### src/rtl/instr_fetch_unit_if.sv
// Handshake bundle between the fetch unit and its neighbours:
// program counter, instruction memory, decode and the branch unit.
interface instr_fetch_unit_if #(
  parameter int unsigned AddressWidth = 12,
  parameter int unsigned InstrWidth   = 16
);
  logic [AddressWidth-1:0] PCValue;
  logic                    PCEnable;
  logic                    PCLoadEnable;
  logic [AddressWidth-1:0] PCLoadData;
  logic                    MemReq;
  logic [AddressWidth-1:0] MemAddr;
  logic                    MemAck;
  logic [InstrWidth-1:0]   MemData;
  logic                    InstrValid;
  logic [InstrWidth-1:0]   Instr;
  logic [AddressWidth-1:0] InstrAddr;
  logic                    InstrReady;
  logic                    BranchTaken;
  logic [AddressWidth-1:0] BranchTarget;

  modport master (
    input  PCValue, MemAck, MemData, InstrReady, BranchTaken, BranchTarget,
    output PCEnable, PCLoadEnable, PCLoadData, MemReq, MemAddr,
           InstrValid, Instr, InstrAddr
  );

  modport slave (
    output PCValue, MemAck, MemData, InstrReady, BranchTaken, BranchTarget,
    input  PCEnable, PCLoadEnable, PCLoadData, MemReq, MemAddr,
           InstrValid, Instr, InstrAddr
  );
endinterface

### src/rtl/instr_fetch_unit.sv
// Fetch stage: one outstanding instruction read, a 2-entry instruction
// queue for decode, and PC increment/redirect control.
module instr_fetch_unit #(
  parameter int unsigned AddressWidth = 12,
  parameter int unsigned InstrWidth   = 16
) (
  input logic               CLK,
  input logic               Reset,
  instr_fetch_unit_if.master bus
);

  typedef enum logic [1:0] {IDLE, WAIT_MEM, FLUSH} state_t;

  state_t                  r_state;
  logic                    r_mem_req;
  logic [AddressWidth-1:0] r_mem_addr;
  logic [InstrWidth-1:0]   r_q_instr [2];
  logic [AddressWidth-1:0] r_q_addr  [2];
  logic                    r_wr_ptr;
  logic                    r_rd_ptr;
  logic [1:0]              r_count;

  logic                    w_push;
  logic                    w_pop;
  logic                    w_pc_en;
  logic                    w_pc_load;
  logic [AddressWidth-1:0] w_pc_data;

  // A redirect in the ack cycle wins: the data is dropped and the PC loads the target.
  assign w_push = (r_state == WAIT_MEM) && bus.MemAck && !bus.BranchTaken;
  assign w_pop  = (r_count != 2'd0) && bus.InstrReady;

  always_comb begin
    w_pc_en   = 1'b0;
    w_pc_load = 1'b0;
    w_pc_data = '0;
    if (Reset) begin
      if (bus.BranchTaken) begin
        w_pc_en   = 1'b1;
        w_pc_load = 1'b1;
        w_pc_data = bus.BranchTarget;
      end else if (w_push) begin
        w_pc_en = 1'b1;
      end
    end
  end

  always_ff @(posedge CLK or negedge Reset) begin
    if (!Reset) begin
      r_state    <= IDLE;
      r_mem_req  <= 1'b0;
      r_mem_addr <= '0;
    end else begin
      case (r_state)
        IDLE: begin
          if (!bus.BranchTaken && (r_count < 2'd2)) begin
            r_mem_req  <= 1'b1;
            r_mem_addr <= bus.PCValue;
            r_state    <= WAIT_MEM;
          end
        end
        WAIT_MEM: begin
          if (bus.MemAck) begin
            r_mem_req <= 1'b0;
            r_state   <= IDLE;
          end else if (bus.BranchTaken) begin
            r_state <= FLUSH;
          end
        end
        FLUSH: begin
          if (bus.MemAck) begin
            r_mem_req <= 1'b0;
            r_state   <= IDLE;
          end
        end
        default: begin
          r_mem_req <= 1'b0;
          r_state   <= IDLE;
        end
      endcase
    end
  end

  always_ff @(posedge CLK or negedge Reset) begin
    if (!Reset) begin
      r_wr_ptr <= 1'b0;
      r_rd_ptr <= 1'b0;
      r_count  <= 2'd0;
    end else if (bus.BranchTaken) begin
      r_wr_ptr <= 1'b0;
      r_rd_ptr <= 1'b0;
      r_count  <= 2'd0;
    end else begin
      if (w_push) r_wr_ptr <= ~r_wr_ptr;
      if (w_pop)  r_rd_ptr <= ~r_rd_ptr;
      case ({w_push, w_pop})
        2'b10:   r_count <= r_count + 2'd1;
        2'b01:   r_count <= r_count - 2'd1;
        default: r_count <= r_count;
      endcase
    end
  end

  // Payload storage needs no reset; InstrValid qualifies it.
  always_ff @(posedge CLK) begin
    if (w_push) begin
      r_q_instr[r_wr_ptr] <= bus.MemData;
      r_q_addr[r_wr_ptr]  <= r_mem_addr;
    end
  end

  assign bus.MemReq       = r_mem_req;
  assign bus.MemAddr      = r_mem_addr;
  assign bus.InstrValid   = (r_count != 2'd0);
  assign bus.Instr        = r_q_instr[r_rd_ptr];
  assign bus.InstrAddr    = r_q_addr[r_rd_ptr];
  assign bus.PCEnable     = w_pc_en;
  assign bus.PCLoadEnable = w_pc_load;
  assign bus.PCLoadData   = w_pc_data;

endmodule

### src/flat_wrapper.sv
// flat-port wrapper written by rule: the top's interface ports become plain ports
module instr_fetch_unit_flat 
#(
  parameter int unsigned AddressWidth = 12,
  parameter int unsigned InstrWidth   = 16
)
  (CLK, Reset, bus_PCValue, bus_MemAck, bus_MemData, bus_InstrReady, bus_BranchTaken, bus_BranchTarget, bus_PCEnable, bus_PCLoadEnable, bus_PCLoadData, bus_MemReq, bus_MemAddr, bus_InstrValid, bus_Instr, bus_InstrAddr);
  instr_fetch_unit_if #(.AddressWidth(AddressWidth), .InstrWidth(InstrWidth)) bus_i ();
  input logic CLK;
  input logic Reset;
  input wire logic [$bits(bus_i.PCValue)-1:0] bus_PCValue;
  input wire logic [$bits(bus_i.MemAck)-1:0] bus_MemAck;
  input wire logic [$bits(bus_i.MemData)-1:0] bus_MemData;
  input wire logic [$bits(bus_i.InstrReady)-1:0] bus_InstrReady;
  input wire logic [$bits(bus_i.BranchTaken)-1:0] bus_BranchTaken;
  input wire logic [$bits(bus_i.BranchTarget)-1:0] bus_BranchTarget;
  output wire logic [$bits(bus_i.PCEnable)-1:0] bus_PCEnable;
  output wire logic [$bits(bus_i.PCLoadEnable)-1:0] bus_PCLoadEnable;
  output wire logic [$bits(bus_i.PCLoadData)-1:0] bus_PCLoadData;
  output wire logic [$bits(bus_i.MemReq)-1:0] bus_MemReq;
  output wire logic [$bits(bus_i.MemAddr)-1:0] bus_MemAddr;
  output wire logic [$bits(bus_i.InstrValid)-1:0] bus_InstrValid;
  output wire logic [$bits(bus_i.Instr)-1:0] bus_Instr;
  output wire logic [$bits(bus_i.InstrAddr)-1:0] bus_InstrAddr;
  assign bus_i.PCValue = bus_PCValue;
  assign bus_i.MemAck = bus_MemAck;
  assign bus_i.MemData = bus_MemData;
  assign bus_i.InstrReady = bus_InstrReady;
  assign bus_i.BranchTaken = bus_BranchTaken;
  assign bus_i.BranchTarget = bus_BranchTarget;
  assign bus_PCEnable = bus_i.PCEnable;
  assign bus_PCLoadEnable = bus_i.PCLoadEnable;
  assign bus_PCLoadData = bus_i.PCLoadData;
  assign bus_MemReq = bus_i.MemReq;
  assign bus_MemAddr = bus_i.MemAddr;
  assign bus_InstrValid = bus_i.InstrValid;
  assign bus_Instr = bus_i.Instr;
  assign bus_InstrAddr = bus_i.InstrAddr;
  instr_fetch_unit #(.AddressWidth(AddressWidth), .InstrWidth(InstrWidth)) u_core (.CLK(CLK), .Reset(Reset), .bus(bus_i));
endmodule
### config.mk
export PLATFORM = asap7
export DESIGN_NAME = instr_fetch_unit_flat
export DESIGN_NICKNAME = d
export VERILOG_FILES = /design/src/rtl/instr_fetch_unit_if.sv /design/src/rtl/instr_fetch_unit.sv /design/src/flat_wrapper.sv
export SDC_FILE = /design/constraint.sdc
export NUM_CORES = 1
export LEC_CHECK = 0
export BUFFER_PORTS_ARGS = -buffer_cell BUFx2_ASAP7_75t_R
export CAP_MARGIN = 10
export CELL_PAD_IN_SITES_DETAIL_PLACEMENT = 1
export CELL_PAD_IN_SITES_GLOBAL_PLACEMENT = 2
export CORE_ASPECT_RATIO = 1.4
export CORE_UTILIZATION = 25
export CORNER = BC
export CTS_BUF_LIST = BUFx8_ASAP7_75t_R
export DETAILED_ROUTE_END_ITERATION = 7
export GPL_TIMING_DRIVEN = 0
export PLACE_DENSITY_LB_ADDON = 0.1
export SLEW_MARGIN = 20
export SYNTH_ARGS = -nofsm -noshare
export SYNTH_HDL_FRONTEND = slang
export SYNTH_SLANG_ARGS = --single-unit
export TNS_END_PERCENT = 30
### constraint.sdc
# times in ps, capacitances in fF
create_clock -name CLK -period 200 [get_ports CLK]
set_input_delay 20 -clock CLK [delete_from_list [all_inputs] [get_ports CLK]]
set_output_delay 20 -clock CLK [all_outputs]
set_load 2 [all_outputs]
==> results.md, run 1 <==
- Outcome: finished clean
- H-tree Lvls: 3
- DR pass1 iterations: 4
- Yosys top cell by area: DFFHQNx1
- Maximum number of pins on one net before global-route repair: 21
- Fmax: between 5000 and 6000 MHz
- Crit share post-route: a little over nine tenths
- Final setup viols: 0
- GPL Wtd Cong: between 0.5 and 0.6
- GRT Util Overall: under 10%
- PwrDens: slightly above 30000 mW/mm²
- Residual DRC: 0
- Setup slack after layout: ~4.2 ps
- Clk sinks: 75
- Max cap viols: 0
- Fillers: approximately 1200
- Crit end category: output pin
- Antenna viol nets, final: 0
- Startpoint Class: flip-flop
- Vias in the first global route: approximately 3900
- Yosys warns: 1
- Synth Flop Type: DFFHQNx1
- DP HPWL: 915 µm
- Top-count cell post-synth: DFFHQNx1
- Fin. max-slew vios: 0
- Minimum clock period: 196 ps
- Critical path class: reg2out
- Syn avg cell area: 0.132 µm²
- First-pass GRT wire length: a little under 2000 µm
- Pre-CTS WS: 21.5 ps
- Critical Path AT: around 180 ps
- R2R Setup Slk: slightly below 30 ps
- Hold Path Class: in2reg
- Setup TNS: 0 ps
- Final Hold Vio Count: 0
- Synth Cell Area: 51.1 µm²
- Core area: between 200 and 250 µm²
- WL final: approximately 1200 µm
- Initial core utilization: approximately a quarter
- RSZ-0062 raised after global routing: true
- Via count: approximately 3800
- Num CTS Buffers: 9
- Synthesized flop and latch total: 75
- I/O pins: ~100
- Register area share after synthesis: a little under half
- Clock Path Buffers: 2
- Die X: 14.1 µm
- Starting DRC count in detailed routing: 35
- Post-Syn Instances: approximately 390
- Area contributors post-synth: DFFHQNx1 (32%), DFFASRHQNx1 (14%), OA21x2 (8.6%), NAND2x1 (7.2%), AND2x2 (5.5%)
- Worst skew pair latency: 41 ps
- Async set-or-reset flop fraction in the synthesized netlist: between 20% and 30%
- Clock-pin slew on the worst setup and hold paths: between 10 and 15 ps
- Grt ovf: 0
- Critical path data required time: roughly 180 ps
- Port Buf Inserts: slightly below 100
- NumNets Final: around 600
- Die height: 18.9 µm
- Slew at the pin with the worst max-slew slack: 70.7 ps
- Ratio of cells with drive above 1 in the final layout: about half
- Leakage: 0.0401 µW
- Row cnt: a little over 60
- Post-synth top area share: about a third
- Vias per inst: 5.53
- CTS tree: done
- Slew HR: 77.9%
- Yosys cell types: 25
- Root buf cell: BUFx8
- VDD IR-drop max: 6.94 mV
- Antenna diodes: 0
- Synth-to-layout area growth: 32.7%
- Peak fanout along the critical path: 7
- Final setup skew: between 2 and 2.5 ps
- Most frequent cells after synthesis: DFFHQNx1 (56), INVx1 (47), OA21x2 (43)
- Die area: approximately 270 µm²
- WL/cell: approximately 1.8 µm
## logic make-up after synthesis
family,count (synthesis),share of synthesized area (%)
compound gates,104,20.4
flops,75,46.1
buf+inv,73,9.22
other cells,1,0.0857
xor+xnor,1,0.314
simple gates,131,23.6
fa+ha+maj,1,0.257
## metal layers
metal | wire, µm | track usage [%] | share of wire, %
M3 | 600 | 11.8 | 48
M4 | 69 | 1.72 | 5.6
M2 | 511 | 12.7 | 41
M7 | 0 | 0 | 0
M5 | 61 | 2.88 | 4.9
M6 | 0 | 0 | 0
## power breakdown
group	total, µW	internal, µW	leakage, µW	switching, µW
clock network	450	221	0.00173	229
logic	682	392	0.0276	290
registers	927	814	0.0108	113
## critical path, stage by stage, from the launching register on
cell	delay (ps)
DFFASRHQNx1	46
INVx2	15
AND4x1	26
BUFx6f	17
OA21x2	16
BUFx2	15
## registers in the layout, summed over array words and instances (netlist names)
name,flops
u_core.r_state,2
u_core.r_q_addr,24
u_core.r_count,2
u_core.bus.MemAddr,12
u_core.bus.MemReq,1
u_core.r_rd_ptr,1
u_core.r_q_instr,32
u_core.r_wr_ptr,1
## path summary, 6_finish.rpt
kind,startpoint,to,depth (start not counted)
min in group asynchronous,Reset,u_core.bus.MemAddr[8]$_DFFE_PN0P_,3
hold reg to reg,u_core.r_q_addr[0][6]$_DFFE_PP_,u_core.r_q_addr[0][6]$_DFFE_PP_,1
setup / recovery,u_core.r_state[0]$_DFFE_PN0P_,bus_PCEnable,5
max in group asynchronous,Reset,u_core.bus.MemAddr[10]$_DFFE_PN0P_,4
hold / removal,bus_PCValue[10],u_core.bus.MemAddr[10]$_DFFE_PN0P_,3
setup reg to reg,u_core.r_wr_ptr$_DFFE_PN0P_,u_core.r_q_instr[1][0]$_DFFE_PP_,5
## stage by stage
stage / hold slack, ps / utilization [%] / power, µW / instance area [µm²] / instances
2_1_floorplan: 3.10 / - / 1430 / 51.8 / 404
5_1_grt: 0.512 / 33.6 / 2140 / 67.8 / 680
6_report: 2.14 / 33.6 / 2060 / 67.8 / 680
3_5_place_dp: 31.8 / 31.1 / 1620 / 62.7 / 627
4_1_cts: 0.233 / 33.4 / 2080 / 67.3 / 676
3_3_place_gp: 31.6 / 31.1 / 1610 / 62.7 / 627
## cells in the final DEF, fill, tap and decap left out, types with 3 or more instances in the layout
master         n
NOR2x1        30
TIEHIx1       19
AOI21x1       13
BUFx6f        11
DFFASRHQNx1   19
INVx1         47
INVx2          3
OA21x2        43
BUFx2        135
BUFx8          9
BUFx3         14
AND4x1         3
AND3x1        15
DFFHQNx1      56
AO21x2        20
OR3x1          3
INVx3          3
AND2x2        32
NAND2x1       42
AO21x1        27
## what timing repair did
item	CTS	global route
hold buffers	32	0
endpoints found under the hold margin	49	0
endpoints found under the setup margin	21	24
cloned	0	0
gates resized for setup	4	4
pin swaps	0	0
setup buffers	1	4
## cell type report
type	count	area, µm²	share of cell area, %
plain buffers	24	2.62	3.87
clock buffers	9	1.57	2.32
clock inverters	7	0.525	0.775
inverters	49	2.23	3.29
multi-input cells	237	22.8	33.6
flip-flops and latches	75	23.5	34.7
well taps	124	3.62	5.34
tie cells	19	0.831	1.23
repair buffers	136	10.0	14.8
(Power assumes the default switching activity.)
==> run 2, diff against run 1 <==
Settings changed: CORE_ASPECT_RATIO 1.4 to 0.9, CTS_BUF_LIST BUFx8_ASAP7_75t_R to BUFx2_ASAP7_75t_R.
==> results.md, run 2 (synthesis results as in run 1) <==
- Num CTS Buffers: 9
- Die X: around 17 µm
- Critical path data required time: approximately 180 ps
- Row cnt: 49
- Die height: between 15 and 20 µm
- Total power: approximately 2000 µW
- Hold Path Class: in2reg
- CP max-delay cell: DFFASRHQNx1
- CP peak stage delay: approximately 54 ps
- CTS tree: done
- Delay-heaviest family, CP: flip-flops
- Starting DRC count in detailed routing: 54
- GRT Util Overall: under 10%
- Antenna viol nets, final: 0
- Clock-pin slew on the worst setup and hold paths: around 35 ps
- WL/cell: 1.82 µm
- Fillers: 1252
- Minimum clock period: just over 200 ps
- Hold Crit Depth: 4
- Worst skew pair latency: slightly below 50 ps
- Failing checks: setup timing
- Die area: 265 µm²
- Sequential share of power: about 47%
- Switching fraction of total power: 32.8%
- First-pass GRT wire length: ~2000 µm
- Port Buf Inserts: 99
- Final setup skew: approximately 4.4 ps
- WHS: 5.05 ps
- DP HPWL: between 800 and 900 µm
- Antenna diodes: 0
- Comb pwr share: between 30% and 40%
- Crit end category: output pin
- Hold_sp: bus_MemData[7]
- Area of the multi-input gates: 22.8 µm²
- H-tree Lvls: 3
- Setup slack after layout: -2.90 ps
- CP most frequent cell: BUFx3
- Slew HR: about 80%
- GPL Wtd Cong: 0.532
- Largest reg by FF count: u_core.r_q_instr
- Maximum number of pins on one net before global-route repair: 20
- Power Internal: between 1000 and 1500 µW
- Reg-to-Reg End: u_core.bus.MemAddr[7]$_DFFE_PN0P_
- Buffer and inverter count on the worst path: 3
- Grt ovf: 0
- Synth-to-layout area growth: 39.0%
- Fmax: roughly 4900 MHz
- Fin. max-slew vios: 0
- Final Hold Vio Count: 0
- Clock power frac: between 10% and 20%
- R2R Setup Slk: approximately 21 ps
- WL final: between 1000 and 1500 µm
- Peak fanout along the critical path: 5
- Max cap viols: 0
- RSZ-0062 raised after global routing: true
- Root buf cell: BUFx2
- Outcome: complete, but fails checks
- Most common cell after layout, fill and taps aside: BUFx2
- Clock Path Buffers: 2
- Crit share post-route: 101%
- Residual DRC: 0
- Clk sinks: 75
- Hold EP: u_core.r_q_instr[1][7]$_DFFE_PP_
- Ratio of cells with drive above 1 in the final layout: ~55%
- Core area: 199 µm²
- R2R Path Start: u_core.r_state[1]$_DFFE_PN0P_
- Most frequent cells in the layout: BUFx2 (172), DFFHQNx1 (56), INVx1 (47)
- DR pass1 iterations: 2
- Startpoint Class: flip-flop
- NumNets Final: roughly 650
- Via count: about 4000
- CP Launch Point: u_core.r_rd_ptr$_DFFE_PN0P_
- Max reg flops: 32
- Critical Path AT: about 180 ps
- Critical path class: reg2out
- I/O pins: between 100 and 150
- Reg2Reg Depth: 7
- Vias per inst: roughly 5.6
- VDD IR-drop max: roughly 5.5 mV
- PwrDens: between 20000 and 30000 mW/mm²
- Sequential standard cell area: between 20 and 25 µm²
- Leakage: ~0.043 µW
- Final setup viols: 14
- Initial core utilization: around a quarter
- Critical Path, Cell by Cell: BUFx3 > BUFx6f > NAND2x1 > OA21x2 > BUFx3
- Vias in the first global route: 3996
- Slew at the pin with the worst max-slew slack: roughly 64 ps
- Sw Pwr: 653 µW
[run 2: tightest hold or removal path: stages]
cell	delay, ps
BUFx2	11
BUFx2	13
AND2x2	14
AO21x2	13
[run 2: worst max path at each step]
stage / end / slack, ps / cells past startpoint
after floorplan: u_core.r_q_addr[0][10]$_DFFE_PP_ / 35 / 6
after global placement: u_core.r_q_instr[1][9]$_DFFE_PP_ / 23 / 5
after detailed placement: u_core.r_q_instr[1][14]$_DFFE_PP_ / 22 / 5
after CTS: bus_Instr[10] / -6 / 5
after global routing: bus_Instr[10] / -15 / 5
final: bus_Instr[3] / -3 / 5
[run 2: cell type report]
class | count | area share (%)
sequential | 75 | 33.2
clock buffer | 9 | 0.924
tap | 98 | 4.03
clock inverter | 7 | 1.19
tie | 19 | 1.17
timing repair buffer | 188 | 20.2
inverter | 49 | 3.14
buffer | 24 | 4.01
multi-input combinational | 237 | 32.2
[run 2: metrics by stage]
stage               area (µm²)  setup TNS (ps)  util [%]  setup WS (ps)  cells
finish                    71.0           -18.8      35.7          -2.90    706
global route              71.0            -336      35.7          -14.9    706
CTS                       70.3           -99.9      35.4          -6.11    698
detailed placement        61.9               0      31.2           21.7    601
global placement          61.9               0      31.2           23.1    601
floorplan                 51.8               0         -           34.6    404
[run 2: power by group through the flow]
stage               sequential [µW]  combinational [µW]  clock [µW]
floorplan                       934                 494           0
global placement                947                 665           0
detailed placement              948                 668           0
CTS                             927                 746         332
global route                    937                 783         352
finish                          925                 742         323
[run 2: routing by layer]
metal / vias up / routed length (µm) / track usage, %
M4: 72 / 78 / 2.55
M1: 1642 / - / -
M2: 2119 / 551 / 13.8
M7: - / 0 / 0
M5: 0 / 65 / 2.27
M3: 142 / 592 / 11.6
M6: 0 / 0 / 0
[run 2: what timing repair did]
action,CTS,global route
hold buffers,71,8
setup buffers,8,0
gates resized for setup,37,3
pin swaps,1,1
endpoints found under the hold margin,67,9
setup endpoints to repair,29,29
cloned,2,0
==> run 3, diff against run 2 <==
Settings changed: ABC_AREA set to 1.
==> results.md, run 3 <==
- Vias in the first global route: around 4000
- RSZ-0062 raised after global routing: true
- Sequential standard cell area: approximately 24 µm²
- CTS tree: done
- Die area: 268 µm²
- Fmax: 5040 MHz
- Startpoint Class: flip-flop
- Clock power frac: around a tenth
- Final Hold Vio Count: 0
- Antenna viol nets, final: 0
- WL/cell: between 1.5 and 2 µm
- Clock-pin slew on the worst setup and hold paths: between 20 and 30 ps
- Hold Crit Depth: 3
- First-pass GRT wire length: roughly 1900 µm
- Starting DRC count in detailed routing: 43
- DR pass1 iterations: 2
- Clk sinks: 75
- Area contributors post-synth: DFFHQNx1 (32%), DFFASRHQNx1 (14%), NOR2x1 (13%), AO21x1 (10%), OA21x2 (5.9%)
- Switching fraction of total power: 36.9%
- H-tree Lvls: 3
- Max cap viols: 0
- Yosys cell types: 27
- Slew at the pin with the worst max-slew slack: between 60 and 70 ps
- Synthesized flop and latch total: 75
- Num CTS Buffers: 9
- Antenna diodes: 0
- Largest reg by FF count: u_core.r_q_instr
- Peak fanout along the critical path: 10
- PwrDens: approximately 44000 mW/mm²
- Worst skew pair latency: roughly 48 ps
- Outcome: finished clean
- Die X: 17.1 µm
- Maximum number of pins on one net before global-route repair: 20
- Leakage: just over 0.04 µW
- Synth-to-layout area growth: 35.1%
- WL final: 1250 µm
- Hold Path Class: in2reg
- Sequential share of power: between 40% and 50%
- Clock Path Buffers: 2
- Final setup skew: 3.63 ps
- Slew HR: between 70% and 80%
- Initial core utilization: roughly a quarter
- GPL Wtd Cong: 0.525
- Core area: just over 200 µm²
- Hold EP: u_core.r_rd_ptr$_DFFE_PN0P_
- Critical Path AT: approximately 180 ps
- Grt ovf: 0
- Critical path data required time: ~180 ps
- CP Launch Point: u_core.r_rd_ptr$_DFFE_PN0P_
- Hold_sp: bus_InstrReady
- Power Internal: 1940 µW
- CP max-delay cell: DFFASRHQNx1
- Most frequent cells in the layout: BUFx2 (173), NOR2x1 (72), AO21x1 (61)
- Register area share after synthesis: a little under half
- Row cnt: 50
- VDD IR-drop max: about 8.0 mV
- I/O pins: between 100 and 150
- Area of the multi-input gates: between 20 and 25 µm²
- Vias per inst: between 5 and 6
- Crit end category: output pin
- Async set-or-reset flop fraction in the synthesized netlist: approximately a quarter
- Reg-to-Reg End: u_core.r_q_instr[1][14]$_DFFE_PP_
- Fin. max-slew vios: 0
- Critical path class: reg2out
- Die height: 15.6 µm
- R2R Path Start: u_core.r_state[0]$_DFFE_PN0P_
- Port Buf Inserts: between 90 and 100
- CP peak stage delay: between 50 and 60 ps
- GRT Util Overall: a little under 6%
- Non-Filler Instances: roughly 700
- R2R Setup Slk: around 11 ps
- Yosys warns: 1
- Comb pwr share: 50.2%
- Synth Cell Area: approximately 52 µm²
- Total power: around 3100 µW
- Syn avg cell area: around 0.13 µm²
- Setup TNS: 0 ps
- Residual DRC: 0
- Root buf cell: BUFx2
- Ratio of cells with drive above 1 in the final layout: between 40 and 50%
- Post-synth top area share: a little under a third
- Fillers: 1248
- Final setup viols: 0
- NumNets Final: roughly 640
- Placed cell count: between 600 and 700
- Most frequent cells after synthesis: NOR2x1 (74), AO21x1 (61), DFFHQNx1 (56)
- Crit share post-route: ~99%
- Via count: 3888
- Sw Pwr: around 1100 µW
- Max reg flops: 32
- Top-count cell post-synth: NOR2x1
- Synth Flop Type: DFFHQNx1
- Critical Path, Cell by Cell: BUFx5 > NOR2x1 > AO21x1 > BUFx2
- Yosys top cell by area: DFFHQNx1
- Most common cell after layout, fill and taps aside: BUFx2
- Post-Syn Instances: 393
- Minimum clock period: just under 200 ps
- DP HPWL: 887 µm
- Reg2Reg Depth: 9
## run 3: changes by cell type in the layout (fill, tap and decap cells not counted), sizes merged, moves of 3 or more
cell / change
AND4: -3
NAND2: -7
AO21: +24
AND3: -3
OA21: -13
OAI21: +4
NOR2: +47
AOI21: -9
BUF: -17
AND2: -29
## run 3: kinds of logic after synthesis
kind of cell | synth area share (%)
other | 0.0848
buffers and inverters | 9.79
XOR/XNOR | 0.311
AND/OR/NAND/NOR | 23.8
AO/OA/AOI/OAI | 20.4
flip-flops | 45.6
## run 3: layout make-up
cell class                 count  area share (%)
sequential                    75            33.8
multi-input combinational    244            33.1
timing repair buffer         171            18.4
buffer                        23            4.42
tap                          100            4.19
inverter                      50            3.27
tie                           19            1.19
clock buffer                  10            1.05
clock inverter                 6           0.586
## run 3: power by group through the flow
| stage | logic (µW) | clock network, µW | registers, µW |
|---|---|---|---|
| 3_5_place_dp | 1460 | 0 | 1270 |
| 2_1_floorplan | 1110 | 0 | 1250 |
| 6_report | 1540 | 288 | 1240 |
| 5_1_grt | 1630 | 315 | 1260 |
| 4_1_cts | 1540 | 299 | 1250 |
| 3_3_place_gp | 1460 | 0 | 1270 |
## run 3: repair_timing
action                                  in CTS  in global routing
hold buffers                                61                  5
endpoints found under the hold margin       70                  5
endpoints found under the setup margin      29                 29
setup buffers                                2                  4
pin swaps                                    0                  1
resized for setup                           21                  4
## run 3: layer usage
metal	wire length [µm]	part of all wire, %	vias up	GRT usage, %
M1	-	-	1616	-
M3	585	47	159	11.3
M6	0	0	0	0
M5	46	3.7	0	1.85
M2	547	44	2055	13.0
M4	68	5.5	58	2.16
M7	0	0	-	0
## run 3: worst max-delay path by stage
stage | endpoint | depth (start not counted) | slack (ps)
final | bus_InstrAddr[10] | 4 | 2
after global routing | bus_InstrAddr[8] | 4 | -9
after CTS | bus_InstrAddr[8] | 4 | -4
after detailed placement | u_core.r_q_addr[0][6]$_DFFE_PP_ | 8 | 9
after global placement | u_core.r_q_addr[0][7]$_DFFE_PP_ | 8 | 9
after floorplan | u_core.r_q_addr[0][10]$_DFFE_PP_ | 8 | 21
## run 3: worst max-delay path, delay by kind of cell (launching register included)
kind            cells  cell delay, ps
flops               1              54
buf+inv             2              46
compound gates      1              19
simple gates        1              11
## run 3: per-stage QoR
step	worst slack, ps	util, %	area, µm²	hold WS (ps)
floorplan	21.4	-	52.3	3.10
global placement	9.48	30.7	62.5	33.9
detailed placement	9.09	30.7	62.5	34.8
CTS	-3.77	33.8	68.8	1.30
global route	-9.20	34.2	69.6	0.179
finish	1.61	34.2	69.6	5.16
